File: config.mk
export PLATFORM = ihp-sg13g2
export DESIGN_NAME = axil_master
export DESIGN_NICKNAME = d
export VERILOG_FILES = /design/src/rtl/axil_master.sv
export SDC_FILE = /design/constraint.sdc
export NUM_CORES = 1
export LEC_CHECK = 0
export BUFFER_PORTS_ARGS = -buffer_cell sg13g2_buf_2
export CORE_UTILIZATION = 50
export DETAILED_ROUTE_END_ITERATION = 10
export PLACE_DENSITY = 0.93
export SYNTH_ARGS = -nofsm -noshare
export SYNTH_HDL_FRONTEND = slang
export SYNTH_SLANG_ARGS = --single-unit
File: constraint.sdc
create_clock -name clk -period 8.21 [get_ports clk]
set_input_delay 1.642 -clock clk [delete_from_list [all_inputs] [get_ports clk]]
set_output_delay 1.642 -clock clk [all_outputs]
set_load 0.005 [all_outputs]
File: src/rtl/axil_master.sv
// Single-outstanding AXI4-Lite master: one command in, one AXI transaction out, one response back.
// Optional hang detector enabled by defining AXIL_MASTER_TIMEOUT_EN (adds the timeout port).
module axil_master #(
  parameter int TIMEOUT_CYCLES = 1024
) (
  input  logic        clk,
  input  logic        rst,
  input  logic        cmd_valid,
  output logic        cmd_ready,
  input  logic        cmd_write,
  input  logic [31:0] cmd_addr,
  input  logic [31:0] cmd_wdata,
  input  logic [3:0]  cmd_wstrb,
  output logic        rsp_valid,
  input  logic        rsp_ready,
  output logic [31:0] rsp_rdata,
  output logic [1:0]  rsp_resp,
  output logic        busy,
  output logic [31:0] M_AXI_AWADDR,
  output logic [2:0]  M_AXI_AWPROT,
  output logic        M_AXI_AWVALID,
  input  logic        M_AXI_AWREADY,
  output logic [31:0] M_AXI_WDATA,
  output logic [3:0]  M_AXI_WSTRB,
  output logic        M_AXI_WVALID,
  input  logic        M_AXI_WREADY,
  input  logic [1:0]  M_AXI_BRESP,
  input  logic        M_AXI_BVALID,
  output logic        M_AXI_BREADY,
  output logic [31:0] M_AXI_ARADDR,
  output logic [2:0]  M_AXI_ARPROT,
  output logic        M_AXI_ARVALID,
  input  logic        M_AXI_ARREADY,
  input  logic [31:0] M_AXI_RDATA,
  input  logic [1:0]  M_AXI_RRESP,
  input  logic        M_AXI_RVALID,
  output logic        M_AXI_RREADY
`ifdef AXIL_MASTER_TIMEOUT_EN
  ,
  output logic        timeout
`endif
);

  typedef enum logic [2:0] {IDLE, WR, WRESP, RD, RDATA, RSP} state_e;

  state_e      state_q;
  logic [31:0] addr_q, wdata_q, rdata_q;
  logic [3:0]  wstrb_q;
  logic [1:0]  resp_q;
  logic        awvalid_q, wvalid_q, bready_q, arvalid_q, rready_q, rsp_valid_q;
  logic        aw_done, w_done;

  // A channel counts as done once its VALID has dropped or its handshake is happening now.
  assign aw_done = !awvalid_q || M_AXI_AWREADY;
  assign w_done  = !wvalid_q  || M_AXI_WREADY;

  // NOTE: sequential state uses non-blocking (<=) so every register samples pre-edge values.
  always_ff @(posedge clk or posedge rst) begin
    if (rst) begin
      state_q     <= IDLE;
      addr_q      <= '0;
      wdata_q     <= '0;
      wstrb_q     <= '0;
      rdata_q     <= '0;
      resp_q      <= '0;
      awvalid_q   <= 1'b0;
      wvalid_q    <= 1'b0;
      bready_q    <= 1'b0;
      arvalid_q   <= 1'b0;
      rready_q    <= 1'b0;
      rsp_valid_q <= 1'b0;
    end else begin
      unique case (state_q)
        IDLE: if (cmd_valid) begin
          addr_q  <= cmd_addr;
          wdata_q <= cmd_wdata;
          wstrb_q <= cmd_wstrb;
          if (cmd_write) begin
            awvalid_q <= 1'b1;
            wvalid_q  <= 1'b1;
            state_q   <= WR;
          end else begin
            arvalid_q <= 1'b1;
            state_q   <= RD;
          end
        end
        WR: begin
          if (M_AXI_AWREADY) awvalid_q <= 1'b0;
          if (M_AXI_WREADY)  wvalid_q  <= 1'b0;
          if (aw_done && w_done) begin
            bready_q <= 1'b1;
            state_q  <= WRESP;
          end
        end
        WRESP: if (M_AXI_BVALID) begin
          resp_q      <= M_AXI_BRESP;
          rdata_q     <= '0;
          bready_q    <= 1'b0;
          rsp_valid_q <= 1'b1;
          state_q     <= RSP;
        end
        RD: if (M_AXI_ARREADY) begin
          arvalid_q <= 1'b0;
          rready_q  <= 1'b1;
          state_q   <= RDATA;
        end
        RDATA: if (M_AXI_RVALID) begin
          rdata_q     <= M_AXI_RDATA;
          resp_q      <= M_AXI_RRESP;
          rready_q    <= 1'b0;
          rsp_valid_q <= 1'b1;
          state_q     <= RSP;
        end
        RSP: if (rsp_ready) begin
          rsp_valid_q <= 1'b0;
          state_q     <= IDLE;
        end
        default: state_q <= IDLE;
      endcase
    end
  end

  assign cmd_ready     = (state_q == IDLE);
  assign busy          = (state_q != IDLE);
  assign rsp_valid     = rsp_valid_q;
  assign rsp_rdata     = rdata_q;
  assign rsp_resp      = resp_q;
  assign M_AXI_AWADDR  = addr_q;
  assign M_AXI_AWPROT  = 3'b000;
  assign M_AXI_AWVALID = awvalid_q;
  assign M_AXI_WDATA   = wdata_q;
  assign M_AXI_WSTRB   = wstrb_q;
  assign M_AXI_WVALID  = wvalid_q;
  assign M_AXI_BREADY  = bready_q;
  assign M_AXI_ARADDR  = addr_q;
  assign M_AXI_ARPROT  = 3'b000;
  assign M_AXI_ARVALID = arvalid_q;
  assign M_AXI_RREADY  = rready_q;

`ifdef AXIL_MASTER_TIMEOUT_EN
  localparam int CNT_W = $clog2(TIMEOUT_CYCLES + 1);
  localparam logic [CNT_W-1:0] CNT_MAX = CNT_W'(TIMEOUT_CYCLES - 1);

  logic [CNT_W-1:0] wait_cnt_q;
  logic             timeout_q;
  logic             advance, waiting;

  // NOTE: every signal written in always_comb gets a default first, so no latch can be inferred.
  always_comb begin
    advance = 1'b0;
    waiting = 1'b0;
    unique case (state_q)
      IDLE:    advance = cmd_valid;
      WR:      begin waiting = 1'b1; advance = aw_done && w_done; end
      WRESP:   begin waiting = 1'b1; advance = M_AXI_BVALID;      end
      RD:      begin waiting = 1'b1; advance = M_AXI_ARREADY;     end
      RDATA:   begin waiting = 1'b1; advance = M_AXI_RVALID;      end
      RSP:     advance = rsp_ready;
      default: advance = 1'b1;
    endcase
  end

  // Counter saturates at CNT_MAX; the flag is report-only and never touches the handshakes.
  always_ff @(posedge clk or posedge rst) begin
    if (rst) begin
      wait_cnt_q <= '0;
      timeout_q  <= 1'b0;
    end else begin
      if (advance || !waiting)     wait_cnt_q <= '0;
      else if (wait_cnt_q != CNT_MAX) wait_cnt_q <= wait_cnt_q + CNT_W'(1);
      if (waiting && wait_cnt_q == CNT_MAX) timeout_q <= 1'b1;
    end
  end

  assign timeout = timeout_q;
`endif

endmodule

* Word level (Yosys, flattened, before mapping) *
Cells that the tools add are included.

operators by class
  equal/unequal tests = 15
  mux-type cells = 34
  reductions and logical operators = 22

operator list
  kind                  count
  $mux W32              2
  $pmux W32 S2          1
  $mux W3               6
  $ne A2 B2 Y1 const B  9
  $pmux W3 S6           1
  $reduce_and A4 Y1     4
  $mux W1               14
  $pmux W1 S2           5
  $reduce_bool A2 Y1    5
  $reduce_and A3 Y1     3
  $eq A3 B2 Y1 const B  2
  $eq A3 B3 Y1 const B  2
  $mux W2               3
  $reduce_and A6 Y1     1
  $reduce_bool A3 Y1    2
  $pmux W2 S2           1
  $eq A3 B1 Y1 const B  1
  $logic_not A3 Y1      1
  $pmux W1 S3           1
  $logic_not A1 Y1      2
  $logic_or A1 B1 Y1    2
  $ne A2 B1 Y1 const B  1
  $reduce_and A2 Y1     1
  $logic_and A1 B1 Y1   1

word-level totals
  register bits = 111
  input port bits = 114
  output and inout bits = 148
  word-level logic and storage cells = 83

* Longest topological paths before layout *
Gate-level depths: netlist of the first run.

  depth in word-level cells = 5
  depth in mapped cells = 7
  mapped depth without buffers = 4

* Least setup slack after synthesis of the first run *
No wires, ideal clock.

  path kind = input port to flip-flop
  start point = in M_AXI_BVALID
  end point = reg rdata_q[10], in the netlist rsp_rdata[10]
  setup time = 0.118 ns
  arrival = 2.189 ns
  required time = 8.092 ns
  setup slack = 5.903 ns
  cell stages on the path = 6
  buffers on the path = 2
  cell sequence = nand3b_1 -> a21o_1 -> buf_2 -> buf_2 -> a22oi_1 -> inv_1

on the way
  cells in the longest elaborated chain, start to end = 2

ends and longest elaborated chain
  item                                RTL line  RTL
  start: declaration                  28        input logic M_AXI_BVALID,
  $ne A2 B2 Y1 (no source line)       n/a
  $reduce_and A3 Y1 (no source line)  n/a
  end signal: assignment              64        rdata_q <= '0;
  end signal: assignment              97        rdata_q <= '0;
  end signal: assignment              108       rdata_q <= M_AXI_RDATA;
  end: declaration                    47        logic [31:0] addr_q, wdata_q, rdata_q;

No other way between the ends.
A chain may end at the register's enable or synchronous reset.

* Worst setup path in the final report of the first run *
  start point = in cmd_valid
  end point = reg addr_q[1], in the netlist M_AXI_ARADDR[1]

on the way
  cells in the longest elaborated chain, start to end = 1

ends and longest elaborated chain
  item                                RTL line  RTL
  start: declaration                  8         input logic cmd_valid,
  $reduce_and A2 Y1 (no source line)  n/a
  end signal: assignment              75        addr_q <= cmd_addr;
  end: declaration                    47

No other way between the ends.

==> results of run 1 <==
-- registers in the layout, summed over array words and instances (netlist names), 2 cells and up --
register and flops:
rsp_rdata 32, M_AXI_WSTRB 4, M_AXI_ARADDR 32, M_AXI_WDATA 32, state_q 3, rsp_resp 2
-- worst max-delay path: stages --
cell,delay (ps)
buf_2,70
nand3_1,350
buf_1,250
buf_1,190
buf_1,170
buf_1,200
mux2_1,180
-- cell families after synthesis --
| kind of cell | count (synthesis) | synth area share (%) |
|---|---|---|
| and+or+nand+nor | 26 | 2.94 |
| AOI/OAI and AO/OA | 58 | 7.26 |
| muxes | 72 | 15.6 |
| other | 1 | 0.0866 |
| buffers and inverters | 103 | 9.22 |
| DFF | 111 | 64.9 |
-- layout by cell type (no fill, tap or decap) --
cell type,count
nand3_1,3
buf_2,255
tielo,6
and3_1,1
nand3b_1,2
a21o_1,4
or4_1,1
nor2_2,1
nor3_1,1
and4_1,1
nand2b_1,1
buf_1,41
and2_1,4
or2_1,2
a22oi_1,35
buf_4,1
nand2_1,2
a21oi_1,12
inv_1,46
buf_8,16
nor2b_1,2
o21ai_1,6
dfrbpq_1,111
mux2_1,72
a221oi_1,1
nor2_1,5
-- power breakdown --
group          switching [µW]  total, µW  internal [µW]
clock network             120        268            147
logic                     257        610            352
registers                 102       1190           1080
-- metal layers --
layer | vias to the layer above | track usage, % | part of all wire (%)
Metal1 | 1823 | - | -
Metal2 | 1643 | 25.2 | 56
Metal3 | 87 | 14.0 | 41
Metal4 | 3 | 0 | 2.9
Metal5 | - | 0 | 0.12
-- metrics by stage --
step           hold slack [ps]  instance area (µm²)  total power, µW  setup WS, ps  utilization, %
6_report                   296                10900             2060          5350            67.7
5_1_grt                    321                10900             2160          5210            67.7
4_1_cts                    301                10900             2080          5330            67.7
3_5_place_dp               290                10500             1810          4980            65.2
3_3_place_gp               293                10500             1780          5050            65.2
2_1_floorplan              271                 8420             1490          4450               -
-- layout make-up --
type | count | area (µm²) | share of cell area [%]
Clock inverter | 1 | 5.44 | 0.0499
Tie cell | 6 | 43.5 | 0.400
Multi-Input combinational cell | 156 | 2160 | 19.8
Inverter | 45 | 245 | 2.25
Timing Repair Buffer | 296 | 2610 | 24.0
Clock buffer | 17 | 392 | 3.60
Sequential cell | 111 | 5440 | 49.9
-- final timing paths --
path / depth (start not counted) / slack (ps) / endpoint / from
worst max-delay path: 7 / 5350 / M_AXI_ARADDR[1] / cmd_valid
worst min-delay path: 2 / 300 / rsp_valid / rsp_valid
worst max register to register: 8 / 6370 / M_AXI_ARADDR[1] / state_q[2]
worst min register to register: 2 / 300 / rsp_valid / rsp_valid
max in group asynchronous: 6 / 5580 / M_AXI_ARADDR[29] / rst
min in group asynchronous: 2 / 1650 / M_AXI_WDATA[12] / rst
-- cells in the mapped netlist, drive strengths merged --
| library cell | n | area [µm²] |
|---|---|---|
| a22oi | 35 | 380 |
| and2 | 4 | 36.3 |
| nand3 | 3 | 27.2 |
| nand2 | 2 | 14.5 |
| nand3b | 2 | 25.4 |
| nor3 | 1 | 9.07 |
| dfrbpq | 111 | 5440 |
| or4 | 1 | 14.5 |
| buf | 58 | 528 |
| a221oi | 1 | 14.5 |
| or2 | 2 | 18.1 |
| and4 | 1 | 14.5 |
| mux2 | 72 | 1310 |
| inv | 45 | 245 |
| and3 | 1 | 12.7 |
| a21o | 4 | 50.8 |
| nor2b | 2 | 18.1 |
| a21oi | 12 | 109 |
| o21ai | 6 | 54.4 |
| tielo | 1 | 7.26 |
| nor2 | 6 | 47.2 |
| nand2b | 1 | 9.07 |
==> flow_metrics.env, run 1 <==
export IMPL_status="complete, but fails checks"
export IMPL_violations="max-fanout violations"
export IMPL_slew_viol_final=0
export IMPL_start_kind="input pin"
export IMPL_synth_cell_area_um2=8380
export IMPL_crit_fanout=8
export IMPL_port_buffers=255
export IMPL_irDropWorstVdd_mv=2.26
export IMPL_hold_viol_final=0
export IMPL_max_freq_mhz=350
export IMPL_power_leakage_uw=0.416
export IMPL_cts_tree="done"
export IMPL_remaining_drc_errors=0
export IMPL_antenna_found_initial=0
export IMPL_hpwl_um=16700
export IMPL_die_height_um=164
export IMPL_ctsLongestPathBuffers=2
export IMPL_gp_congestion=0.583
export IMPL_die_x_um=164
export IMPL_drive_gt1_share_pct=43.2
export IMPL_start_util_pct=52.0
export IMPL_pin_count=262
export IMPL_ys_warn_count=1
export IMPL_period_needed_ps=2860
export IMPL_crit_required_ps=8420
export IMPL_clkTransAtPathRegs_ps=40
export IMPL_htreeDepth=4
export IMPL_rsz0062_at_grt="false"
export IMPL_fin_crit_sh_pct=34.8
export IMPL_fillers=710
export IMPL_wl_metal4_um=569
export IMPL_min_path_type="flop to flop"
export IMPL_setup_tns_final_ps=0
export IMPL_synth_cell_types=26
export IMPL_critPathArrivalTime_ps=3070
export IMPL_postSynthCellCount=371
export IMPL_grt_start_max_net_pins=17
export IMPL_worstMarginPinSlew_ps=407
export IMPL_cts_inserted_buffers=17
export IMPL_nNetsFinal=747
export IMPL_diodes=0
export IMPL_metal3_length_um=8110
export IMPL_ys_seq_elements=111
export IMPL_grtUsageTotal_pct=9.48
export IMPL_drt_metal2_wl_um=10900
export IMPL_powerDensity_nw_per_um2=189
export IMPL_end_kind="flop"
export IMPL_synth_area_per_cell_um2=22.6
export IMPL_yosysSeqAreaShare_pct=64.9
export IMPL_overflow=0
export IMPL_clk_latency_ps=330
export IMPL_via_per_inst=5.63
export IMPL_syn_to_final_growth_pct=30.0
export IMPL_root_buffer="buf_4"
export IMPL_ant_nets=0
export IMPL_wl_um=19600
export IMPL_grt_pass1_vias=3772
export IMPL_placed_cells=614
export IMPL_cts_resized=0
export IMPL_taps=0
export IMPL_grt_pass1_wl_um=28600
export IMPL_drv_fanout=1
export IMPL_cts_sinks=111
export IMPL_drtIter0Drc=197
export IMPL_relSlewSlack_pct=83.8
export IMPL_cts_setup_buffers=0
export IMPL_std_cell_rows=33
export IMPL_wl_per_cell_um=31.0
export IMPL_vias=3556
export IMPL_setup_viol=0
export IMPL_path_class="input pin to flop"
export IMPL_firstDrtPassIters=4
export IMPL_dieArea_um2=27000
export IMPL_hold_buffers=0
export IMPL_max_cap_viol_count=0
export IMPL_finalNonFillerCells=632
export IMPL_core_area_um2=16100
export IMPL_fin_skew_ps=7.29
(Power assumes the default switching activity.)
==> inputs of run 2 (changes only) <==
--- a/config.mk
+++ b/config.mk
@@ -5,10 +5,11 @@
 export SDC_FILE = /design/constraint.sdc
 export NUM_CORES = 1
 export LEC_CHECK = 0
+export ABC_AREA = 1
 export BUFFER_PORTS_ARGS = -buffer_cell sg13g2_buf_2
-export CORE_UTILIZATION = 50
+export CORE_UTILIZATION = 43
 export DETAILED_ROUTE_END_ITERATION = 10
-export PLACE_DENSITY = 0.93
+export PLACE_DENSITY = 0.84
 export SYNTH_ARGS = -nofsm -noshare
 export SYNTH_HDL_FRONTEND = slang
 export SYNTH_SLANG_ARGS = --single-unit
==> constraint.sdc (replaced) <==
create_clock -name clk -period 2.3 [get_ports clk]
set_input_delay 0.46 -clock clk [delete_from_list [all_inputs] [get_ports clk]]
set_output_delay 0.46 -clock clk [all_outputs]
set_load 0.005 [all_outputs]
==> flow_metrics.env, run 2 <==
export IMPL_status="complete, but fails checks"
export IMPL_violations="max-fanout violations"
export IMPL_netlist_top_cells_count="dfrbpq_1, mux2_1, inv_1, nand2_1, buf_1"
export IMPL_synth_most_common_cell="dfrbpq_1"
export IMPL_slowest_stage="dfrbpq_1"
export IMPL_cts_resized=0
export IMPL_cp_num_buf_inv=3
export IMPL_slowest_delay_ps=210
export IMPL_crit_required_ps=2460
export IMPL_end_kind="flop"
export IMPL_crit_family="buffers and inverters"
export IMPL_cp_cell_sequence="buf_1, nand2_2, nor2b_1, nor2_2, buf_1, buf_1, o21ai_1"
export IMPL_multi_input_area_um2=2330
export IMPL_synth_ff_type="dfrbpq_1"
export IMPL_max_freq_mhz=697
export IMPL_cts_inserted_buffers=17
export IMPL_dieArea_um2=31600
export IMPL_ant_nets=0
export IMPL_fin_skew_ps=7.75
export IMPL_synth_top_cell_area_share_pct=62.0
export IMPL_firstDrtPassIters=4
export IMPL_drive_gt1_share_pct=43.7
export IMPL_rsz0062_at_grt="false"
export IMPL_hold_viol_final=0
export IMPL_post_place_ws_ps=754
export IMPL_hold_buffers=0
export IMPL_pin_count=262
export IMPL_grt_pass1_wl_um=29000
export IMPL_htreeDepth=4
export IMPL_wl_um=20200
export IMPL_synth_area_leaders="dfrbpq_1, mux2_1, nand2_1"
export IMPL_ctsLongestPathBuffers=2
export IMPL_gp_congestion=0.561
export IMPL_setup_viol=0
export IMPL_fin_crit_sh_pct=62.3
export IMPL_ys_seq_elements=111
export IMPL_placedInstanceArea_um2=10700
export IMPL_taps=0
export IMPL_path_class="flop to flop"
export IMPL_overflow=0
export IMPL_grtUsageTotal_pct=8.25
export IMPL_cts_sinks=111
export IMPL_final_common_cell="buf_2"
export IMPL_die_x_um=178
export IMPL_cts_tree="done"
export IMPL_grt_pass1_vias=3821
export IMPL_synth_cell_area_um2=8770
export IMPL_cts_setup_buffers=0
export IMPL_hold_ws_ps=295
export IMPL_fin_ws_ps=866
export IMPL_relSlewSlack_pct=90.5
export IMPL_vias=3576
export IMPL_nNetsFinal=788
export IMPL_final_cell_area_um2=11500
export IMPL_power_leakage_uw=0.626
export IMPL_worstMarginPinSlew_ps=237
export IMPL_die_height_um=178
export IMPL_drv_fanout=1
export IMPL_wl_per_cell_um=30.0
export IMPL_powerDensity_nw_per_um2=673
export IMPL_fillers=995
export IMPL_period_needed_ps=1430
export IMPL_synth_area_per_cell_um2=21.5
export IMPL_irDropWorstVdd_mv=3.16
export IMPL_diodes=0
export IMPL_critPathArrivalTime_ps=1600
export IMPL_remaining_drc_errors=0
export IMPL_root_buffer="buf_8"
export IMPL_core_area_um2=19900
export IMPL_via_per_inst=5.31
export IMPL_postSynthCellCount=407
export IMPL_setup_tns_final_ps=0
export IMPL_max_cap_viol_count=0
export IMPL_drtIter0Drc=157
export IMPL_mostFrequentLayoutCells="buf_2, dfrbpq_1, mux2_1"
export IMPL_antenna_found_initial=0
export IMPL_syn_to_final_growth_pct=30.6
export IMPL_clk_latency_ps=300
export IMPL_yosys_area_top_type="dfrbpq_1"
export IMPL_hpwl_um=16700
export IMPL_slew_viol_final=0
export IMPL_seq_area_um2=5440
export IMPL_ys_warn_count=1
export IMPL_clkTransAtPathRegs_ps=30
export IMPL_min_path_type="flop to flop"
export IMPL_port_buffers=255
export IMPL_grt_start_max_net_pins=17
export IMPL_yosysSeqAreaShare_pct=62.0
export IMPL_critical_path_most_common_cell="buf_1"
export IMPL_crit_fanout=8
export IMPL_synth_cell_types=24
export IMPL_start_kind="flop"
export IMPL_std_cell_rows=37
export IMPL_start_util_pct=44.0
## run 2: changes by cell type in the layout (fill, tap and decap cells not counted), moves of 4 or more
cell / change
a22oi_1: -33
and2_1: -4
a21oi_1: -9
nand3_1: +10
nand2b_1: +6
buf_16: +16
o21ai_1: +30
buf_8: -15
nor2_2: +4
mux2_1: -12
mux2_2: +8
a21o_1: -4
nand2_1: +43
## run 2: report_power, final
part           switching, µW  internal (µW)
Sequential               329           3740
Clock                    534           1040
Combinational            880           1180
Total                   1740           5960
## run 2: final cells by class
type | instances | area share [%]
Inverter | 47 | 2.30
Sequential cell | 111 | 47.5
Timing Repair Buffer | 297 | 22.9
Clock inverter | 1 | 0.0475
Multi-Input combinational cell | 194 | 20.4
Clock buffer | 17 | 6.54
Tie cell | 6 | 0.380
## run 2: per-layer routing
layer,vias up,routed length [µm],global-route usage [%]
Metal5,-,0,0
Metal4,0,312,0
Metal3,44,8960,13.0
Metal2,1630,10900,20.8
Metal1,1902,-,-
## run 2: cell families after synthesis
| kind of cell | after synthesis | synth area share (%) |
|---|---|---|
| and+or+nand+nor | 83 | 7.76 |
| buffers and inverters | 101 | 11.3 |
| other | 1 | 0.0827 |
| muxes | 68 | 14.2 |
| DFF | 111 | 62.0 |
| AOI/OAI and AO/OA | 43 | 4.61 |
## run 2: final timing paths
kind | startpoint | endpoint | slack, ps | cells past startpoint
max in group asynchronous | rst | M_AXI_WDATA[14] | 1300 | 5
worst min register to register | M_AXI_RREADY | M_AXI_RREADY | 290 | 2
worst min-delay path | M_AXI_RREADY | M_AXI_RREADY | 290 | 2
worst max-delay path | state_q[2] | rsp_rdata[12] | 870 | 7
min in group asynchronous | rst | M_AXI_WDATA[1] | 440 | 2
worst max register to register | state_q[2] | rsp_rdata[12] | 870 | 7
## run 2: worst reg2reg max path: stages (launching register included)
cell	delay, ps
dfrbpq_1	210
buf_1	190
nand2_2	150
nor2b_1	110
nor2_2	140
buf_1	210
buf_1	210
o21ai_1	90
## run 2: per-stage QoR
stage	util, %	total power, µW	instances
global placement	53.7	6100	655
finish	57.4	7710	673
floorplan	-	5340	412
detailed placement	53.7	6170	655
CTS	57.4	7770	673
global route	57.4	8050	673
==> inputs of run 3 (changes only) <==
--- a/config.mk
+++ b/config.mk
@@ -7,9 +7,9 @@
 export LEC_CHECK = 0
 export ABC_AREA = 1
 export BUFFER_PORTS_ARGS = -buffer_cell sg13g2_buf_2
-export CORE_UTILIZATION = 43
+export CORE_UTILIZATION = 47
 export DETAILED_ROUTE_END_ITERATION = 10
-export PLACE_DENSITY = 0.84
+export PLACE_DENSITY = 0.87
 export SYNTH_ARGS = -nofsm -noshare
 export SYNTH_HDL_FRONTEND = slang
 export SYNTH_SLANG_ARGS = --single-unit
==> constraint.sdc (replaced) <==
create_clock -name clk -period 1.4 [get_ports clk]
set_input_delay 0.28 -clock clk [delete_from_list [all_inputs] [get_ports clk]]
set_output_delay 0.28 -clock clk [all_outputs]
set_load 0.005 [all_outputs]
==> flow_metrics.env, run 3 (synthesized netlist as in run 2, its figures left out) <==
export IMPL_status="complete, but fails checks"
export IMPL_violations="max-fanout violations"
export IMPL_syn_to_final_growth_pct=28.3
export IMPL_std_cell_rows=35
export IMPL_root_buffer="buf_4"
export IMPL_relSlewSlack_pct=90.6
export IMPL_post_place_ws_ps=134
export IMPL_drtIter0Drc=168
export IMPL_antenna_found_initial=0
export IMPL_hold_viol_final=0
export IMPL_max_freq_mhz=791
export IMPL_max_cap_viol_count=0
export IMPL_firstDrtPassIters=4
export IMPL_dieArea_um2=29400
export IMPL_hold_end="M_AXI_BREADY"
export IMPL_fin_skew_ps=5.60
export IMPL_port_buffers=255
export IMPL_r2r_slack_ps=140
export IMPL_crit_required_ps=1620
export IMPL_period_needed_ps=1260
export IMPL_end_kind="flop"
export IMPL_power_leakage_uw=0.510
export IMPL_via_per_inst=5.43
export IMPL_worstMarginPinSlew_ps=235
export IMPL_hpwl_um=17000
export IMPL_finalNonFillerCells=677
export IMPL_clkTransAtPathRegs_ps=40
export IMPL_slowest_stage="dfrbpq_1"
export IMPL_diodes=0
export IMPL_hold_ws_ps=95.7
export IMPL_worstHoldStart="M_AXI_BVALID"
export IMPL_grt_start_max_net_pins=17
export IMPL_slowest_delay_ps=250
export IMPL_fillers=894
export IMPL_start_kind="flop"
export IMPL_ctsLongestPathBuffers=2
export IMPL_fin_crit_sh_pct=90.3
export IMPL_core_area_um2=18000
export IMPL_reg2reg_depth=7
export IMPL_grtUsageTotal_pct=8.95
export IMPL_pin_count=262
export IMPL_use_metal3_pct=13.0
export IMPL_overflow=0
export IMPL_crit_fanout=8
export IMPL_cp_cell_sequence="nor2_2, nand2_2, nor2_2, buf_8, buf_2, buf_2, mux2_1"
export IMPL_gp_congestion=0.530
export IMPL_min_path_type="input pin to flop"
export IMPL_rsz0062_at_grt="false"
export IMPL_grtUsagemetal2_pct=23.7
export IMPL_wl_per_cell_um=30.0
export IMPL_nNetsFinal=792
export IMPL_placed_cells=659
export IMPL_die_height_um=172
export IMPL_metal4_usage_pct=0.277
export IMPL_start_util_pct=48.6
export IMPL_grt_pass1_wl_um=29500
export IMPL_metal3_length_um=8300
export IMPL_taps=0
export IMPL_slew_viol_final=0
export IMPL_fin_ws_ps=135
export IMPL_vias=3675
export IMPL_cts_inserted_buffers=17
export IMPL_setup_tns_final_ps=0
export IMPL_cts_tree="done"
export IMPL_ant_nets=0
export IMPL_drv_fanout=1
export IMPL_cts_resized=0
export IMPL_wl_um=20300
export IMPL_wl_metal4_um=336
export IMPL_busiest_layer="Metal2"
export IMPL_final_common_cell="buf_2"
export IMPL_irDropWorstVdd_mv=9.15
export IMPL_hold_buffers=0
export IMPL_drt_metal2_wl_um=11700
export IMPL_drive_gt1_share_pct=46.1
export IMPL_htreeDepth=4
export IMPL_grt_pass1_vias=3996
export IMPL_reg2reg_to="M_AXI_WSTRB[3]"
export IMPL_path_class="flop to flop"
export IMPL_cts_setup_buffers=0
export IMPL_die_x_um=172
export IMPL_remaining_drc_errors=0
export IMPL_cts_sinks=111
export IMPL_worstHoldPathCells=2
export IMPL_setup_viol=0
export IMPL_critPathArrivalTime_ps=1490
export IMPL_clk_latency_ps=340
export IMPL_timing_rr_start="state_q[0]"
export IMPL_powerDensity_nw_per_um2=1050
export IMPL_mostFrequentLayoutCells="buf_2, dfrbpq_1, mux2_1"
-- run 3: cell types whose count changed in the layout (fill, tap and decap cells not counted), sizes merged --
cell  delta
buf      +4
-- run 3: metal layers --
metal / vias up / part of all wire [%]
Metal4: 0 / 1.7
Metal1: 1917 / -
Metal3: 53 / 41
Metal2: 1705 / 57
Metal5: - / 0
-- run 3: how the worst max path moves through the flow --
stage               startpoint  depth (start not counted)              end  slack, ps
finish              state_q[0]                          7   M_AXI_WSTRB[3]        140
global route        state_q[2]                          6    rsp_rdata[21]         40
CTS                 state_q[0]                          7  M_AXI_WDATA[21]        140
detailed placement  state_q[0]                          7  M_AXI_WDATA[21]        130
global placement    state_q[0]                          7   M_AXI_WSTRB[3]        210
floorplan                  rst                          1  M_AXI_ARADDR[0]        430
-- run 3: critical path, delay by kind of cell (launching register included) --
| family | cells | cell delay (ps) |
|---|---|---|
| AND/OR/NAND/NOR | 3 | 320 |
| flip-flops | 1 | 250 |
| multiplexers | 1 | 180 |
| buffers and inverters | 3 | 410 |
-- run 3: final cells by class --
| class | count | area (µm²) | area share, % |
|---|---|---|---|
| clock buffers | 17 | 392 | 3.48 |
| repair buffers | 301 | 2770 | 24.6 |
| clock inverters | 1 | 5.44 | 0.0484 |
| tie cells | 6 | 43.5 | 0.387 |
| inverters | 47 | 267 | 2.37 |
| multi-input cells | 194 | 2330 | 20.7 |
| flip-flops and latches | 111 | 5440 | 48.3 |
-- run 3: power by group --
| group | total [µW] | switching [µW] | internal, µW |
|---|---|---|---|
| clock network | 1590 | 727 | 865 |
| logic | 3570 | 1490 | 2080 |
| registers | 6680 | 538 | 6140 |
-- run 3: stage by stage --
step                total power (µW)  util, %  area [µm²]
CTS                            11900     62.4       11200
detailed placement             10300     60.2       10900
global route                   12400     62.4       11200
finish                         11800     62.4       11200
global placement               10200     60.1       10800
floorplan                       8770        -        8810
